===== config.mk =====
export PLATFORM = ihp-sg13g2
export DESIGN_NAME = pwm_ramp_ctrl
export DESIGN_NICKNAME = d
export VERILOG_FILES = /design/src/rtl/pwm_pkg.sv /design/src/rtl/pwm_period_tick.sv /design/src/rtl/pwm_ramp_ctrl.sv
export SDC_FILE = /design/constraint.sdc
export NUM_CORES = 1
export LEC_CHECK = 0
export BUFFER_PORTS_ARGS = -buffer_cell sg13g2_buf_1
export CORE_MARGIN = 25
export CORE_UTILIZATION = 40
export DETAILED_ROUTE_END_ITERATION = 7
export PLACE_DENSITY_LB_ADDON = 0.3
export SLEW_MARGIN = 20
export SYNTH_ARGS = -nofsm -noshare
export SYNTH_HDL_FRONTEND = slang
export SYNTH_HIERARCHICAL = 1
export SYNTH_SLANG_ARGS = --single-unit

===== constraint.sdc =====
create_clock -name clk -period 1.54 [get_ports clk]
set_clock_uncertainty 0.1 [all_clocks]
set_input_delay 0.154 -clock clk [delete_from_list [all_inputs] [get_ports clk]]
set_output_delay 0.154 -clock clk [all_outputs]
set_load 0.05 [all_outputs]

===== src/rtl/pwm_pkg.sv =====
// Shared state encoding and default constants for the PWM duty-ramp controller slice.
package pwm_pkg;

  typedef enum logic [2:0] {
    IDLE  = 3'd0,
    ALIGN = 3'd1,
    STEP  = 3'd2,
    DWELL = 3'd3,
    DONE  = 3'd4
  } pwm_state_e;

  localparam int PWM_PERIOD     = 10;
  localparam int PWM_DUTY_MAX   = 10;
  localparam int PWM_DUTY_RESET = 5;

endpackage


===== src/rtl/pwm_period_tick.sv =====
// Free-running modulo-PERIOD counter; tick marks the last count of each PWM period.
module pwm_period_tick
  import pwm_pkg::*;
#(
  parameter int PERIOD = PWM_PERIOD
) (
  input  logic clk,
  input  logic reset,
  output logic tick
);

  localparam int            CW   = (PERIOD > 1) ? $clog2(PERIOD) : 1;
  localparam logic [CW-1:0] LAST = CW'(PERIOD - 1);

  logic [CW-1:0] cnt_r;

  // Period phase counter, wraps after LAST
  always_ff @(posedge clk) begin
    if (reset) begin
      cnt_r <= {CW{1'b0}};
    end else if (cnt_r == LAST) begin
      cnt_r <= {CW{1'b0}};
    end else begin
      cnt_r <= cnt_r + 1'b1;
    end
  end

  assign tick = (cnt_r == LAST);

endmodule


===== src/rtl/pwm_ramp_ctrl.sv =====
// Walks pwm_generator's duty toward a requested target, one step per STEP_DIV periods.
// Define PWM_RAMP_RETARGET_EN to accept a new target while a ramp is aligning or dwelling.
module pwm_ramp_ctrl
  import pwm_pkg::*;
#(
  parameter int PERIOD     = PWM_PERIOD,
  parameter int DUTY_MAX   = PWM_DUTY_MAX,
  parameter int DUTY_RESET = PWM_DUTY_RESET,
  parameter int STEP_DIV   = 2,
  parameter int DW         = 4
) (
  input  logic          clk,
  input  logic          reset,
  input  logic          tgt_valid,
  output logic          tgt_ready,
  input  logic [DW-1:0] tgt_duty,
  output logic          increase_duty,
  output logic          decrease_duty,
  output logic          pwm_reset,
  output logic [DW-1:0] cur_duty,
  output logic          busy,
  output logic          done,
  output logic          clamped
);

`ifdef PWM_RAMP_RETARGET_EN
  localparam logic RETARGET = 1'b1;
`else
  localparam logic RETARGET = 1'b0;
`endif

  localparam int            SW         = $clog2(STEP_DIV + 1);
  localparam logic [DW-1:0] DMAX       = DW'(DUTY_MAX);
  localparam logic [DW-1:0] DRST       = DW'(DUTY_RESET);
  localparam logic [SW-1:0] DWELL_LAST = SW'(STEP_DIV - 1);

  pwm_state_e    state_r;
  logic [DW-1:0] cur_r, tgt_r, req_s, eff_tgt_s;
  logic [SW-1:0] dwell_r;
  logic          tick_s, xfer_s, over_s, hit_s, up_s;
  logic          inc_r, dec_r, done_r, clamped_r, busy_r, ready_r, pwm_reset_r, rst_d_r;

  pwm_period_tick #(.PERIOD(PERIOD)) u_period_tick (
    .clk   (clk),
    .reset (reset),
    .tick  (tick_s)
  );

  // Handshake decode; a fresh transfer overrides the latched target for this edge
  always_comb begin
    xfer_s    = tgt_valid && ready_r;
    over_s    = (tgt_duty > DMAX);
    req_s     = over_s ? DMAX : tgt_duty;
    hit_s     = xfer_s && (req_s == cur_r);
    eff_tgt_s = xfer_s ? req_s : tgt_r;
    up_s      = (eff_tgt_s > cur_r);
  end

  // Ramp FSM with all outputs registered
  always_ff @(posedge clk) begin
    if (reset) begin
      state_r     <= IDLE;
      cur_r       <= DRST;
      tgt_r       <= DRST;
      dwell_r     <= {SW{1'b0}};
      inc_r       <= 1'b0;
      dec_r       <= 1'b0;
      done_r      <= 1'b0;
      clamped_r   <= 1'b0;
      busy_r      <= 1'b0;
      ready_r     <= 1'b0;
      pwm_reset_r <= 1'b1;
      rst_d_r     <= 1'b1;
    end else begin
      // generator reset is stretched one cycle past the release
      rst_d_r     <= 1'b0;
      pwm_reset_r <= rst_d_r;
      inc_r       <= 1'b0;
      dec_r       <= 1'b0;
      done_r      <= 1'b0;
      clamped_r   <= xfer_s && over_s;
      if (xfer_s) begin
        tgt_r <= req_s;
      end else begin
        tgt_r <= tgt_r;
      end
      case (state_r)
        IDLE, ALIGN, DWELL: begin
          if (hit_s) begin
            state_r <= DONE;
            done_r  <= 1'b1;
            busy_r  <= 1'b1;
            ready_r <= 1'b0;
          end else if ((state_r == IDLE) && xfer_s) begin
            state_r <= ALIGN;
            busy_r  <= 1'b1;
            ready_r <= RETARGET;
          end else if (tick_s && ((state_r == ALIGN) ||
                                  ((state_r == DWELL) && (dwell_r == DWELL_LAST)))) begin
            state_r <= STEP;
            inc_r   <= up_s;
            dec_r   <= !up_s;
            cur_r   <= up_s ? (cur_r + 1'b1) : (cur_r - 1'b1);
            busy_r  <= 1'b1;
            ready_r <= 1'b0;
          end else if ((state_r == DWELL) && tick_s) begin
            dwell_r <= dwell_r + 1'b1;
          end else if (state_r == IDLE) begin
            busy_r  <= 1'b0;
            ready_r <= 1'b1;
          end else begin
            state_r <= state_r;
          end
        end
        STEP: begin
          busy_r <= 1'b1;
          if (cur_r == tgt_r) begin
            state_r <= DONE;
            done_r  <= 1'b1;
            ready_r <= 1'b0;
          end else begin
            state_r <= DWELL;
            dwell_r <= {SW{1'b0}};
            ready_r <= RETARGET;
          end
        end
        DONE: begin
          state_r <= IDLE;
          busy_r  <= 1'b0;
          ready_r <= 1'b1;
        end
        default: begin
          state_r <= IDLE;
          busy_r  <= 1'b0;
          ready_r <= 1'b1;
        end
      endcase
    end
  end

  assign tgt_ready     = ready_r;
  assign increase_duty = inc_r;
  assign decrease_duty = dec_r;
  assign pwm_reset     = pwm_reset_r;
  assign cur_duty      = cur_r;
  assign busy          = busy_r;
  assign done          = done_r;
  assign clamped       = clamped_r;

endmodule


===== ihp-sg13g2_excerpts/config.mk =====
# Some lines of ihp-sg13g2/config.mk
# The design's config.mk overrides what is set with ?=.
export DONT_USE_CELLS += \
sg13g2_lgcp_1 \
sg13g2_sighold \
sg13g2_slgcp_1 \
sg13g2_dfrbp_2
export CORE_MARGIN ?= 17.5
export PLACE_DENSITY ?= 0.65
export MIN_ROUTING_LAYER    ?= Metal2
export MAX_ROUTING_LAYER    ?= Metal5

===== ihp-sg13g2_excerpts/tech.lef =====
# Some lines of ihp-sg13g2/lef/sg13g2_tech.lef
LAYER Metal2
  TYPE ROUTING ;
  DIRECTION VERTICAL ;
  PITCH 0.48 ;
  WIDTH 0.20 ;
END Metal2
LAYER Metal3
  TYPE ROUTING ;
  DIRECTION HORIZONTAL ;
  PITCH 0.42 ;
  WIDTH 0.20 ;
END Metal3
LAYER Metal4
  TYPE ROUTING ;
  DIRECTION VERTICAL ;
  PITCH 0.48 ;
  WIDTH 0.20 ;
END Metal4
LAYER Metal5
  TYPE ROUTING ;
  DIRECTION HORIZONTAL ;
  PITCH 0.42 ;
  WIDTH 0.20 ;
END Metal5
# Some lines of ihp-sg13g2/lef/sg13g2_stdcell.lef
SITE CoreSite
  CLASS CORE ;
  SIZE 0.48 BY 3.78 ;
END CoreSite

===== ihp-sg13g2_excerpts/setRC.tcl =====
# Some lines of ihp-sg13g2/setRC.tcl
# kohm/um and pF/um, for estimates until the routed wires are extracted.
set_layer_rc -layer Metal2 -resistance 2.53519E-03 -capacitance 1.69121E-04
set_layer_rc -layer Metal3 -resistance 1.54329E-03 -capacitance 1.82832E-04
set_layer_rc -layer Metal4 -resistance 6.31424E-04 -capacitance 1.66454E-04
set_layer_rc -layer Metal5 -resistance 6.84051E-04 -capacitance 8.57431E-05
set_wire_rc -signal -resistance 2.07259E-03 -capacitance 1.73072E-04
set_wire_rc -clock -resistance 2.48603E-03 -capacitance 1.44812E-04

===== ihp-sg13g2_excerpts/cells.lib =====
/* Parts of the Liberty data used for synthesis and timing (excerpt, values as in the source). It
   holds, for a selection of cell families, the type with the most instances after synthesis of run
   1. Some cells of the worst setup path after synthesis of run 1 are included. Some of that path's
   arcs have their delay table, with only the index points near the path's slews and loads. Where
   several tables fit an arc's edges, the slowest sets its delay; tables that set no delay on this
   path are left out. Other cells, attributes and tables are omitted. */
/* ihp-sg13g2/lib/sg13g2_stdcell_typ_1p20V_25C.lib */
library (sg13g2_stdcell_typ_1p20V_25C) {
  delay_model : table_lookup;
  capacitive_load_unit (1,pf);
  leakage_power_unit : "1pW";
  time_unit : "1ns";
  voltage_unit : "1V";
  nom_temperature : 25;
  nom_voltage : 1.2;
  operating_conditions (sg13g2_stdcell_typ_1p20V_25C) {
    process : 1;
    temperature : 25;
    voltage : 1.2;
  }
  lu_table_template (TIMING_DELAY_7x7ds1) {
    variable_1 : input_net_transition;
    variable_2 : total_output_net_capacitance;
  }
  cell (sg13g2_a21oi_1) {
    area : 9.072;
    cell_leakage_power : 114.477;
    pin (Y) {
      direction : "output";
      function : "!((A1*A2)+B1)";
      max_capacitance : 0.3;
    }
    pin (A1) {
      direction : "input";
      capacitance : 0.00301392;
    }
    pin (A2) {
      direction : "input";
      capacitance : 0.00304949;
    }
    pin (B1) {
      direction : "input";
      capacitance : 0.00287829;
    }
  }
  cell (sg13g2_and2_1) {
    area : 9.072;
    pin (X) {
      direction : "output";
      function : "(A*B)";
      max_capacitance : 0.3;
      timing () {
        related_pin : "A";
        timing_sense : positive_unate;
        timing_type : combinational;
        cell_rise (TIMING_DELAY_7x7ds1) {
          index_1 ("0.174, 0.3294");
          index_2 ("0.001, 0.0234");
          values ( \
            "0.119611, 0.190195", \
            "0.149466, 0.222967" \
          );
        }
      }
    }
    pin (A) {
      direction : "input";
      capacitance : 0.00254256;
    }
    pin (B) {
      direction : "input";
      capacitance : 0.00253612;
    }
  }
  cell (sg13g2_buf_4) {
    area : 14.5152;
    pin (X) {
      direction : "output";
      function : "A";
      max_capacitance : 1.2;
      timing () {
        related_pin : "A";
        timing_sense : positive_unate;
        timing_type : combinational;
        cell_rise (TIMING_DELAY_7x7ds1) {
          index_1 ("0.0186, 0.0966");
          index_2 ("0.001, 0.0936, 0.156");
          values ( \
            "0.0708627, 0.146472, 0.190494", \
            "0.112562, 0.189354, 0.233147" \
          );
        }
      }
    }
    pin (A) {
      direction : "input";
      capacitance : 0.00370215;
    }
  }
  cell (sg13g2_dfrbpq_1) {
    area : 48.9888;
    cell_leakage_power : 510.516;
    pin (Q) {
      direction : "output";
      function : "IQ";
      max_capacitance : 0.3;
      timing () {
        related_pin : "CLK";
        timing_sense : non_unate;
        timing_type : rising_edge;
        cell_rise (TIMING_DELAY_7x7ds1) {
          index_1 ("0.0186, 0.0966");
          index_2 ("0.0648, 0.108");
          values ( \
            "0.336742, 0.456284", \
            "0.374646, 0.494267" \
          );
        }
      }
    }
    pin (CLK) {
      direction : "input";
      capacitance : 0.00276968;
    }
    pin (D) {
      direction : "input";
      capacitance : 0.00141962;
    }
    pin (RESET_B) {
      direction : "input";
      capacitance : 0.00508666;
    }
    ff (IQ,IQN) {
      clear : "RESET_B'";
      clocked_on : "CLK";
      next_state : "D";
    }
  }
  cell (sg13g2_mux2_1) {
    area : 18.144;
    pin (X) {
      direction : "output";
      function : "(!S*A0)+(S*A1)";
      max_capacitance : 0.3;
      timing () {
        related_pin : "S";
        timing_sense : negative_unate;
        timing_type : combinational;
        when : "(A0 * !A1)";
        cell_fall (TIMING_DELAY_7x7ds1) {
          index_1 ("0.0186, 0.0966, 0.174");
          index_2 ("0.001, 0.0234, 0.039");
          values ( \
            "0.138607, 0.204684, 0.240811", \
            "0.171992, 0.237997, 0.274246", \
            "0.193266, 0.259153, 0.295551" \
          );
        }
      }
    }
    pin (A0) {
      direction : "input";
      capacitance : 0.00278055;
    }
    pin (A1) {
      direction : "input";
      capacitance : 0.00288461;
    }
    pin (S) {
      direction : "input";
      capacitance : 0.00505031;
    }
  }
  cell (sg13g2_nor2_1) {
    area : 7.2576;
    cell_leakage_power : 82.9235;
    pin (Y) {
      direction : "output";
      function : "!(A+B)";
      max_capacitance : 0.3;
    }
    pin (A) {
      direction : "input";
      capacitance : 0.00304068;
    }
    pin (B) {
      direction : "input";
      capacitance : 0.00291906;
    }
  }
  cell (sg13g2_o21ai_1) {
    area : 9.072;
    cell_leakage_power : 126.64;
    pin (Y) {
      direction : "output";
      function : "!((A1+A2)*B1)";
      max_capacitance : 0.3;
      timing () {
        related_pin : "B1";
        timing_sense : negative_unate;
        timing_type : combinational;
        when : "(!A1 * A2)";
        cell_rise (TIMING_DELAY_7x7ds1) {
          index_1 ("0.0186, 0.0966");
          index_2 ("0.001, 0.0234");
          values ( \
            "0.0262113, 0.103863", \
            "0.049992, 0.147256" \
          );
        }
      }
    }
    pin (A1) {
      direction : "input";
      capacitance : 0.00337155;
    }
    pin (A2) {
      direction : "input";
      capacitance : 0.0033406;
    }
    pin (B1) {
      direction : "input";
      capacitance : 0.00320963;
    }
  }
  cell (sg13g2_or4_1) {
    area : 14.5152;
    pin (X) {
      direction : "output";
      function : "(A+B+C+D)";
      max_capacitance : 0.3;
      timing () {
        related_pin : "A";
        timing_sense : positive_unate;
        timing_type : combinational;
        cell_fall (TIMING_DELAY_7x7ds1) {
          index_1 ("0.0186, 0.0966, 0.174");
          index_2 ("0.001, 0.0234");
          values ( \
            "0.186325, 0.273292", \
            "0.21251, 0.299456", \
            "0.231399, 0.318971" \
          );
        }
      }
    }
    pin (A) {
      direction : "input";
      capacitance : 0.00258785;
    }
    pin (B) {
      direction : "input";
      capacitance : 0.00249715;
    }
    pin (C) {
      direction : "input";
      capacitance : 0.00246439;
    }
    pin (D) {
      direction : "input";
      capacitance : 0.00238229;
    }
  }
}

# After elaboration in Yosys (flattened, before gate mapping)
# Index checks and enable logic that the tools add are counted.
dict set report word_totals {
  input_bits 7
  output_inout_bits 11
  ff_bits 25
  ramBits 0
  romBits 0
  memories 0
  latchBits 0
  word_cells 85
}
dict set report op_classes {
  n_eq_ne 15
  n_div 0
  shift 0
  mul 0
  addsub 4
  n_mux 30
  magnitude_cmp 2
  bitwise 4
  n_reduce_logical 17
}
# operator count
set ops {}
lappend ops {{1-bit 2-to-1 mux} 13}
lappend ops {{3-bit 2-to-1 mux} 4}
lappend ops {{4-bit 2-to-1 mux} 3}
lappend ops {{2-bit 2-to-1 mux} 5}
lappend ops {{2-bit inequality test, second input constant} 5}
lappend ops {{5-bit inequality test, second input constant} 2}
lappend ops {{4-bit by 1-bit adder with 4-bit output, second input constant} 2}
lappend ops {{4-bit equality test} 2}
lappend ops {{1-bit logical AND} 7}
lappend ops {{3-bit by 2-bit equality test with 1-bit output, second input constant} 2}
lappend ops {{1-bit case mux with 2 select lines} 3}
lappend ops {{3-bit case mux with 2 select lines} 1}
lappend ops {{6-bit AND reduction} 1}
lappend ops {{5-bit OR reduction} 1}
lappend ops {{4-bit equality test, second input constant} 1}
lappend ops {{4-bit > comparator} 1}
lappend ops {{4-bit > comparator, second input constant} 1}
lappend ops {{4-bit inequality test, second input constant} 1}
lappend ops {{1-bit inverter} 4}
lappend ops {{2-bit case mux with 2 select lines} 1}
lappend ops {{4-bit AND reduction} 1}
lappend ops {{4-bit by 1-bit subtractor with 4-bit output, second input constant} 1}
lappend ops {{3-bit by 1-bit equality test with 1-bit output, second input constant} 1}
lappend ops {{3-bit logical NOT} 1}
lappend ops {{other kinds (8)} 8}

# Longest topological paths before layout
# Gate-level depths: netlist of run 1.
dict set report logic_depth {
  word_depth 8
  depth_mapped 9
  mapped_depth_nobuf 8
}

# Cells and area by module
# Netlist of run 1, hierarchy kept.
# mod instances cells_each area_per_inst_um2 seq_area_each_um2
set by_module_without_submodules {}
lappend by_module_without_submodules {pwm_ramp_ctrl 1 167 2512.8 1028.8}
lappend by_module_without_submodules {pwm_period_tick 1 22 355.6 196.0}

# Worst setup path before layout of run 1
# OpenSTA, ideal clock, no wires.
dict set report synth_timing {
  path_type {reg-to-reg}
  from {register ready_r, in the netlist tgt_ready}
  to {register cur_r[2], in the netlist cur_duty[2]}
  required_ps 1322
  n_path_buf 1
  slack_ps 2
  period_less_slack_ps 1538
  arrival_ps 1321
  setup_time_ps 118
  stages_incl_launch_ff 8
  path_cell_list {dfrbpq_1 -> and2_1 -> buf_4 -> mux2_1 -> or4_1 -> o21ai_1 -> a22oi_1 -> mux2_1}
}
dict set report synth_between {
  elab_chain_len 4
  elab_cells_between_ends 9
  cone_classes {1 x order compare; 2 x mux; 2 x bitwise; 4 x reduce/logical}
}
# item line
set synth_rtl {}
lappend synth_rtl {{from (decl)} pwm_ramp_ctrl.sv:41} ;# logic inc_r, dec_r, done_r, clamped_r, busy_r, ready_r, pwm_reset_r, rst_d_r;
lappend synth_rtl {{from (signal assigned)} pwm_ramp_ctrl.sv:71} ;# ready_r <= 1'b0;
lappend synth_rtl {{from (signal assigned)} pwm_ramp_ctrl.sv:93} ;# ready_r <= 1'b0;
lappend synth_rtl {{from (signal assigned)} pwm_ramp_ctrl.sv:97} ;# ready_r <= RETARGET;
lappend synth_rtl {{1-bit logical AND *} pwm_ramp_ctrl.sv:51} ;# xfer_s = tgt_valid && ready_r;
lappend synth_rtl {{4-bit 2-to-1 mux, or another cell as far along} --}
lappend synth_rtl {{4-bit > comparator / 1-bit inverter (equally long branches)} --}
lappend synth_rtl {{4-bit 2-to-1 mux / 4-bit AND reduction (equally long branches)} --}
lappend synth_rtl {{to (signal assigned)} pwm_ramp_ctrl.sv:103} ;# cur_r <= up_s ? (cur_r + 1'b1) : (cur_r - 1'b1);
lappend synth_rtl {{to (decl)} pwm_ramp_ctrl.sv:38} ;# logic [DW-1:0] cur_r, tgt_r, req_s, eff_tgt_s;
# Every way passes the cells marked *; elsewhere a longest branch is shown, timed or not.
# A chain may end at the register's enable or synchronous reset.

# Final worst setup path of run 1
dict set report layout_timing {
  from {register cur_r[3], in the netlist cur_duty[3]}
  to {register dwell_r[0]}
}
dict set report layout_between {
  elab_chain_len 4
  elab_cells_between_ends 6
  cone_classes {4 x eq/ne; 2 x reduce/logical}
}
# item line
set layout_rtl {}
lappend layout_rtl {{4-bit equality test} pwm_ramp_ctrl.sv:54} ;# hit_s = xfer_s && (req_s == cur_r);
lappend layout_rtl {{1-bit logical AND} pwm_ramp_ctrl.sv:54}
lappend layout_rtl {{2-bit inequality test (no line)} --}
lappend layout_rtl {{6-bit AND reduction (no line) *} --}
lappend layout_rtl {{to (signal assigned)} pwm_ramp_ctrl.sv:65} ;# dwell_r <= {SW{1'b0}};
lappend layout_rtl {{to (signal assigned)} pwm_ramp_ctrl.sv:107} ;# dwell_r <= dwell_r + 1'b1;
lappend layout_rtl {{to (signal assigned)} pwm_ramp_ctrl.sv:123} ;# dwell_r <= {SW{1'b0}};
lappend layout_rtl {{to (decl)} pwm_ramp_ctrl.sv:39} ;# logic [SW-1:0] dwell_r;
# Marks and branches as above.

# Cells and area after synthesis of run 1, for the excerpt's cell types
# lib_cell count total_area_um2
set synth_cell_usage {}
lappend synth_cell_usage {dfrbpq_1 25 1224.7}
lappend synth_cell_usage {nor2_1 22 159.7}
lappend synth_cell_usage {a21oi_1 14 127.0}
lappend synth_cell_usage {o21ai_1 12 108.9}
lappend synth_cell_usage {mux2_1 5 90.7}
lappend synth_cell_usage {and2_1 4 36.3}
lappend synth_cell_usage {buf_4 2 29.0}
lappend synth_cell_usage {or4_1 2 29.0}
lappend synth_cell_usage {{types not in the excerpt (26)} 103 1063.0}
lappend synth_cell_usage {total 189 2868.4}

# Slew, load and delay along the worst setup path after synthesis of run 1
# OpenSTA, ideal clock, no wires.
dict set report synth_path_start {
  path_type {reg-to-reg}
  launch_clk_at_ns 0.0000
}
# lib_cell arc edges input_slew_ns load_pF cell_delay_ns out_arrival_ns
set synth_path_arcs {}
lappend synth_path_arcs {dfrbpq_1 CLK->Q rise->rise 0.0000 0.0699 0.3417 0.3417}
lappend synth_path_arcs {and2_1 A->X rise->rise 0.2894 0.0039 0.1511 0.4928}
lappend synth_path_arcs {buf_4 A->X rise->rise 0.0393 0.0231 0.1001 0.5929}
lappend synth_path_arcs {mux2_1 S->X rise->fall 0.0409 0.0169 0.1951 0.7880}
lappend synth_path_arcs {or4_1 A->X fall->fall 0.0744 0.0062 0.2251 1.0130}
lappend synth_path_arcs {o21ai_1 B1->Y fall->rise 0.0522 0.0087 0.0660 1.0790}
lappend synth_path_arcs {a22oi_1 A2->Y rise->fall 0.1233 0.0050 0.1046 1.1837}
lappend synth_path_arcs {mux2_1 S->X fall->rise 0.0661 0.0014 0.1371 1.3208}
dict set report synth_capture {
  arrival_ns 1.3208
  required_ns 1.3223
  slack_ns 0.0015
}

==> run metrics, run 1 <==
Final period util 0.952; overall routing resource usage 0.0410; DP HPWL 4.09 mm; routed len/inst 20.2 um; Placeable Area 6990 sq um; Setup crit start kind flop; I/O pins 18; worst path required time 1520 ps; first-pass GRT wire length 8.24 mm; root buf cell buf_4; initial antenna violation count 0; P&R area growth vs syn 19.5%; synthesized area per cell 15.2 sq um; cells after synthesis 189; crit path cell chain nor2b_1 -> a221oi_1 -> or4_1 -> buf_1 -> nor2b_1 -> a22oi_1 -> nor2_2 -> mux2_1; clock transition at the registers of the reported paths 50 ps; CTS tree built; Tmin final 1470 ps; Pleak 0.231 uW; Final #Nets between 200 and 300; DP Worst Slack 14.0 ps; die width 135 um; kind of critical path reg2reg; share of layout cells above drive strength 1 0.0954; diode count 0; Final Core Density 0.491; Hold Buf Count CTS 0; Syn. warnings 4; vias in the first global route 1398; CP Capture Type flop; CP max FO 4; P_sw 271 uW; multi-input logic area 1490 sq um; status finished clean; routed wl Metal3 2.05 mm; final WL 5.28 mm; # rows 22; GP Congestion approximately 0.47; Slew headroom 0.901; # Taps 0; Internal Dissipation 1090 uW; Worst Tran Pin Value 248 ps; via/cell ratio 5.63; DRC errors left 0; largest net degree at the start of global routing 9; most frequent cells after synthesis 25 x dfrbpq_1, 22 x nor2_1, 14 x a21oi_1; register area share after synthesis 0.427; CP max stage cell dfrbpq_1; Reg area 1230 sq um; Die H 135 um; post-synth top area cell dfrbpq_1; post-synth cell types 34; total CTS buffers 5; top cells by area, synth dfrbpq_1 43%, nor2_1 5.6%, a21oi_1 4.4%; slowest stage delay, CP between 200 and 250 ps; CTS Buffer Depth 2; Sequential Power Share 0.666; Main synth FF type dfrbpq_1; WL Metal4 between 150 and 200 um; Power Total between 1000 and 1500 uW; switch share 0.199; Peak VDD IR 4.41 mV; Hold Fails Final Rpt 0; Inst Count DP 244; worst setup margin 73.6 ps; Die Area 18100 sq um; Starting Density 0.411; Synth top area share 0.427; 1st-iter DRT viols 113; synthesized cell area 2870 sq um; Finished Layout Cells around 260; worst hold-check path type in2reg; Final setup viols 0; fill count 437; top-count cell post-synth dfrbpq_1; H-Tree Depth 2; most frequent CP cell nor2b_1; Comb power frac 0.135; WL Metal2 slightly above 3 mm; Clock Latency Late Sink ~200 ps; drt pass-1 iters 4; Cell Pwr Density 396 nW/um^2; Fmax between 600 and 700 MHz; clock network power share 0.200; Max Cap Violations 0; Yosys reg bits 25; gr ovfl total 0; max-fanout violation count 0; IO buf count 17; CP arrival 1450 ps; final slew viol count 0; vias after detailed routing 1476; Detail Route Antenna Nets 0; TritonCTS Sinks 25
[registers in the layout, summed over array words and instances (netlist names)]
register	count
dwell_r	2
tgt_ready	1
decrease_duty	1
rst_d_r	1
done	1
cur_duty	4
pwm_reset	1
busy	1
clamped	1
state_r	3
u_period_tick/cnt_r	4
tgt_r	4
increase_duty	1
[repair_timing]
item / in CTS / in global routing
setup buffers: 0 / 10
setup endpoints to repair: 0 / 3
resized for setup: 0 / 10
[layout make-up]
| cell class | instances | area share |
|---|---|---|
| multi-input combinational | 144 | 0.435 |
| sequential | 25 | 0.358 |
| timing repair buffer | 49 | 0.110 |
| tie | 25 | 0.0529 |
| clock buffer | 5 | 0.0212 |
| inverter | 11 | 0.0180 |
| clock inverter | 3 | 0.00476 |
[critical path, delay by kind of cell, from the launching register on]
family	cells	cell delay, ps
DFF	1	220
AOI/OAI and AO/OA	2	280
muxes	1	170
and+or+nand+nor	4	490
buffers and inverters	1	90
[kinds of logic (layout without fill, tap and decap cells)]
group / after synthesis / in the layout / synth area share
AND/OR/NAND/NOR: 95 / 95 / 0.307
other: 2 / 25 / 0.00506
AO/OA/AOI/OAI: 37 / 37 / 0.130
XOR/XNOR: 6 / 6 / 0.0304
flip-flops: 25 / 25 / 0.427
multiplexers: 6 / 6 / 0.0386
buffers and inverters: 18 / 68 / 0.0614
[path summary, 6_finish.rpt]
check | from | endpoint | slack, ps | cells after the start
worst min-delay path | tgt_duty[1] | clamped | 80 | 3
worst max register to register | cur_duty[3] | dwell_r[0] | 70 | 8
worst min register to register | rst_d_r | pwm_reset | 190 | 1
worst max-delay path | cur_duty[3] | dwell_r[0] | 70 | 8
[placed cells by master, fill, tap and decap left out, drive strengths merged, types with 2 or more instances in the layout]
master	count
a21oi	15
mux2	6
xnor2	6
buf	54
and3	3
nand2	13
dfrbpq	25
nand2b	5
nor2b	11
a22oi	5
nand4	5
or4	2
inv	14
tiehi	25
o21ai	12
a21o	2
or2	6
nor3	6
nor4	7
and2	5
a221oi	3
nor2	23
nand3	7
[layer usage]
layer,vias up,GRT usage,part of all wire
Metal1,796,-,-
Metal2,652,0.110,0.58
Metal3,28,0.0594,0.39
Metal4,0,0.000516,0.034
Metal5,-,0,0
[stage by stage]
stage          TNS (ps)  hold slack [ps]  cell area (sq um)
2_1_floorplan         0             86.2               3040
3_3_place_gp          0              170               3210
3_5_place_dp          0              172               3210
4_1_cts               0             67.7               3290
5_1_grt           -45.8             74.7               3430
6_report              0             79.5               3430
[power by group through the flow]
stage                     Combinational (uW)  Sequential, uW  Clock [uW]
after CTS                                167             903         283
after global placement                   165             914           0
final                                    183             905         272
after floorplan                          105             928           0
after detailed placement                 165             914           0
after global routing                     204             906         306
Note: power is estimated with default switching activity, not from simulation.
==> inputs of run 2 (changes only) <==
--- a/config.mk
+++ b/config.mk
@@ -7,5 +7,6 @@
 export LEC_CHECK = 0
+export ABC_AREA = 1
 export BUFFER_PORTS_ARGS = -buffer_cell sg13g2_buf_1
 export CORE_MARGIN = 25
-export CORE_UTILIZATION = 40
+export CORE_UTILIZATION = 45
 export DETAILED_ROUTE_END_ITERATION = 7
--- a/constraint.sdc
+++ b/constraint.sdc
@@ -4,2 +4,2 @@
 set_output_delay 0.154 -clock clk [all_outputs]
-set_load 0.05 [all_outputs]
+set_load 0.005 [all_outputs]
==> run metrics, run 2 <==
Die Area roughly 15000 sq um; die width 124 um; largest net degree at the start of global routing 9; Design Area, Final just under 3000 sq um; Die H 124 um; root buf cell buf_4; Peak VDD IR 7.88 mV; Main synth FF type dfrbpq_1; Final period util 0.960; routed len/inst 17.3 um; IO buf count 17; cells after synthesis 171; clock network power share 0.154; Hold Fails Final Rpt 0; most frequent cells after synthesis 35 x nand2_1, 25 x dfrbpq_1, 19 x nor2_1; Worst Tran Pin Value 191 ps; final slew viol count 0; P&R area growth vs syn 19.9%; gr ovfl total 0; post-synth top area cell dfrbpq_1; Max Cap Violations 0; Detail Route Antenna Nets 0; P_sw 457 uW; CP max stage cell dfrbpq_1; Clock Latency Late Sink 200 ps; CTS tree built; unrepaired setup endpoints after global routing yes; worst hold-check path type in2reg; overall routing resource usage 0.0376; register-to-register setup slack 60 ps; Setup crit start kind flop; # Taps 0; diode count 0; DRC errors left 0; Yosys reg bits 25; worst hold slack 81.0 ps; Synth top area share 0.495; Placed Area roughly 2800 sq um; CP max FO 7; Fmax 676 MHz; register area share after synthesis 0.495; I/O pins 18; Cell Pwr Density 600 nW/um^2; total CTS buffers 5; # rows 19; via/cell ratio 5.08; Internal Dissipation between 1000 and 1500 uW; CP arrival 1460 ps; status finished clean; Placeable Area 5270 sq um; Pleak approximately 0.15 uW; GP Congestion about 0.49; post-synth cell types 25; top-count cell post-synth nand2_1; 1st-iter DRT viols 32; Hold Buf Count CTS 0; Tmin final 1480 ps; CP Capture Type flop; final WL 4.03 mm; most frequent CP cell nand2_1; Starting Density 0.469; synthesized cell area approximately 2500 sq um; Final #Nets 239; worst path required time 1520 ps; most frequent cells in the layout 34 x nand2_1, 32 x buf_1, 25 x dfrbpq_1, 25 x tiehi, 19 x nor2_1; Final setup viols 0; TritonCTS Sinks 25; vias after detailed routing between 1000 and 1500; kind of critical path reg2reg; most common cell after layout, fill and taps aside nand2_1; synthesized area per cell 14.5 sq um; Slew headroom 0.924; DP HPWL 3.12 mm; slowest stage delay, CP 190 ps; switch share 0.257; Syn. warnings 4; max-fanout violation count 0; share of layout cells above drive strength 1 0.0687; first-pass GRT wire length 6.54 mm; crit path cell chain nand2_2 -> o21ai_1 -> nand2_1 -> nand2_1 -> a21oi_2 -> nand2_2 -> nand2_2 -> nor2_2 -> inv_1 -> o21ai_1 -> nand2_1 -> nand2_1 -> nand2_1 -> nand3_1 -> nand2_1; drt pass-1 iters 3; CTS Buffer Depth 2; Sequential Power Share 0.585; clock transition at the registers of the reported paths approximately 50 ps; H-Tree Depth 2; initial antenna violation count 0; vias in the first global route 1142; top cells by area, synth dfrbpq_1 49%, nand2_1 10%, nor2_1 5.6%; Comb power frac 0.262
-- run 2: cell types whose count changed after synthesis, moves of 5 or more --
cell | before | now
nand3_1 | 7 | 12
mux2_1 | 5 | 0
nor2b_1 | 11 | 4
inv_1 | 10 | 15
or2_1 | 6 | 0
nand2_1 | 11 | 35
-- run 2: what timing repair did --
| item | CTS | global route |
|---|---|---|
| resized for setup | 0 | 3 |
| endpoints found under the hold margin | 0 | 0 |
| endpoints found under the setup margin | 0 | 5 |
| setup buffers | 0 | 8 |
-- run 2: worst paths after layout --
path                            cells after the start           to   startpoint
worst max-delay path                               15  cur_duty[2]    tgt_ready
worst min-delay path                                3     tgt_r[0]  tgt_duty[0]
worst max register to register                     15  cur_duty[2]    tgt_ready
worst min register to register                      1    pwm_reset      rst_d_r
-- run 2: kinds of logic (layout without fill, tap and decap cells) --
kind of cell	count (synthesis)	after routing	synth area share
simple gates	91	91	0.304
flops	25	25	0.495
compound gates	24	24	0.0909
buf+inv	19	58	0.0462
xor+xnor	10	10	0.0587
other cells	2	25	0.00587
-- run 2: metrics by stage --
stage	utilization	power [uW]	worst slack [ps]	TNS (ps)	cells
after floorplan	-	1370	216	0	194
after global placement	0.533	1470	77.0	0	217
after detailed placement	0.533	1480	61.3	0	217
after CTS	0.549	1750	71.8	0	225
after global routing	0.562	1880	-46.0	-74.2	233
final	0.562	1780	61.3	0	233
-- run 2: worst max-delay path: cells and delay by family (launching register included) --
kind / cells / cell delay (ps)
AND/OR/NAND/NOR: 11 / 780
flip-flops: 1 / 190
AO/OA/AOI/OAI: 3 / 250
buffers and inverters: 1 / 50
-- run 2: routing by layer --
layer | track usage | share of wire | vias up | routed length (um)
Metal4 | 0 | 0.019 | 0 | 78
Metal5 | 0 | 0 | - | 0
Metal2 | 0.0986 | 0.58 | 496 | 2320
Metal3 | 0.0567 | 0.40 | 13 | 1630
Metal1 | - | - | 674 | -
-- run 2: cell type report --
cell class | instances | area (sq um)
tie | 25 | 181
clock buffer | 5 | 72.6
clock inverter | 3 | 16.3
sequential | 25 | 1220
inverter | 18 | 109
fill | 313 | 2310
multi-input combinational | 125 | 1130
timing repair buffer | 32 | 232
-- run 2: power by group through the flow --
stage / logic (uW) / clock network (uW) / registers [uW]
3_3_place_gp: 423 / 0 / 1050
6_report: 466 / 273 / 1040
5_1_grt: 523 / 312 / 1050
4_1_cts: 429 / 284 / 1040
3_5_place_dp: 427 / 0 / 1050
2_1_floorplan: 326 / 0 / 1040
==> inputs of run 3 (changes only) <==
Settings changed: ABC_AREA 1 to 0.
==> run metrics, run 3 (synthesis results as in run 1) <==
Fmax around 700 MHz; status finished clean; P&R area growth vs syn 16.7%; # rows 20; most frequent cells in the layout 37 x buf_1, 25 x tiehi, 23 x dfrbpq_1; DRC errors left 0; Detail Route Antenna Nets 0; CP arrival 1450 ps; CP max FO 6; Final #Nets 259; Setup crit start kind flop; total CTS buffers 5; worst hold slack around 48 ps; R2R cell count 9; Design Area, Final 3350 sq um; TritonCTS Sinks 25; CP Capture Type flop; drt pass-1 iters 4; overall routing resource usage 0.0410; unrepaired setup endpoints after global routing yes; crit path cell chain buf_8 -> nand3b_1 -> mux2_1 -> or4_1 -> nand2_2 -> buf_2 -> nor2_1 -> a22oi_1 -> mux2_1; CTS tree built; fill count 349; kind of critical path reg2reg; RR Endpoint cur_duty[2]; Finished Layout Cells 253; Die H about 130 um; Placeable Area between 5000 and 6000 sq um; Hold Fails Final Rpt 0; final slew viol count 0; Die Area roughly 17000 sq um; max-fanout violation count 0; Starting Density 0.479; die width ~130 um; Final setup viols 0; WHS Path Cells 2; setup TNS 0 ps; most common cell after layout, fill and taps aside buf_1; Slew headroom 0.906; I/O pins 18; routed len/inst about 20 um; diode count 0; Pleak approximately 0.18 uW; final WL 4.99 mm; CP max stage cell or4_1; Max Cap Violations 0; Tmin final approximately 1500 ps; initial antenna violation count 0; CTS Buffer Depth 2; register-to-register setup slack 70 ps; H-Tree Depth 2; first-pass GRT wire length 8.22 mm; root buf cell buf_4; Inst Count DP 243; most frequent CP cell mux2_1; IO buf count 17; share of layout cells above drive strength 1 0.0909; Final period util 0.954; Placed Area 3200 sq um; worst path required time 1520 ps; worst min-delay path startpoint reset; vias after detailed routing 1465; largest net degree at the start of global routing 9; 1st-iter DRT viols 88; Worst Hold Path EP cur_duty[3]; worst r2r src tgt_ready; GP Congestion 0.460; Hold Buf Count CTS 0; Worst Tran Pin Value between 200 and 250 ps; Peak VDD IR between 6 and 7 mV; clock transition at the registers of the reported paths 50 ps; vias in the first global route roughly 1400; DP HPWL 4.00 mm; worst hold-check path type in2reg; # Taps 0; gr ovfl total 0; via/cell ratio about 5.8; Clock Latency Late Sink 190 ps; slowest stage delay, CP 250 ps; Cell Pwr Density 399 nW/um^2
run 3: through the flow:
step                power, uW  worst slack [ps]  utilization
floorplan                1020               157            -
global placement         1070              18.4        0.534
detailed placement       1070             -24.8        0.534
CTS                      1340              11.9        0.550
global route             1400             -6.12        0.559
finish                   1340              70.8        0.559
run 3: area by class of cell:
cell class	count	area [sq um]	area share
multi-input cells	144	1480	0.441
flip-flops and latches	25	1230	0.367
clock buffers	5	72.6	0.0217
repair buffers	40	310	0.0927
clock inverters	3	16.3	0.00488
tie cells	25	181	0.0542
inverters	11	61.7	0.0184
run 3: power by group:
| part | internal [uW] | switching, uW | total, uW |
|---|---|---|---|
| clock | 126 | 143 | 269 |
| sequential | 891 | 15.1 | 907 |
| combinational | 67.1 | 93.4 | 161 |
| total | 1080 | 251 | 1340 |
run 3: what timing repair did:
item | 4_1_cts | 5_1_grt
endpoints found under the setup margin | 1 | 5
gates resized for setup | 1 | 9
pin swaps | 0 | 3
setup buffers | 0 | 2
run 3: worst max-delay path: cells and delay by family (launching register included):
| kind | cells | cell delay (ps) |
|---|---|---|
| flip-flops | 1 | 210 |
| multiplexers | 2 | 310 |
| AO/OA/AOI/OAI | 1 | 90 |
| AND/OR/NAND/NOR | 4 | 450 |
| buffers and inverters | 2 | 180 |
run 3: how the worst max path moves through the flow:
stage | slack, ps | end | from
finish | 70 | cur_duty[2] | tgt_ready
CTS | 10 | cur_duty[3] | u_period_tick/cnt_r[0]
detailed placement | -20 | cur_duty[3] | u_period_tick/cnt_r[0]
floorplan | 160 | cur_duty[3] | u_period_tick/cnt_r[0]
global route | -6 | cur_duty[3] | u_period_tick/cnt_r[0]
global placement | 20 | cur_duty[3] | u_period_tick/cnt_r[0]
run 3: per-layer routing:
metal / up-vias / global-route usage / routed length [um]
Metal1: 778 / - / -
Metal2: 632 / 0.109 / 2770
Metal3: 55 / 0.0604 / 1970
Metal4: 0 / 0 / 244
Metal5: - / 0 / 0
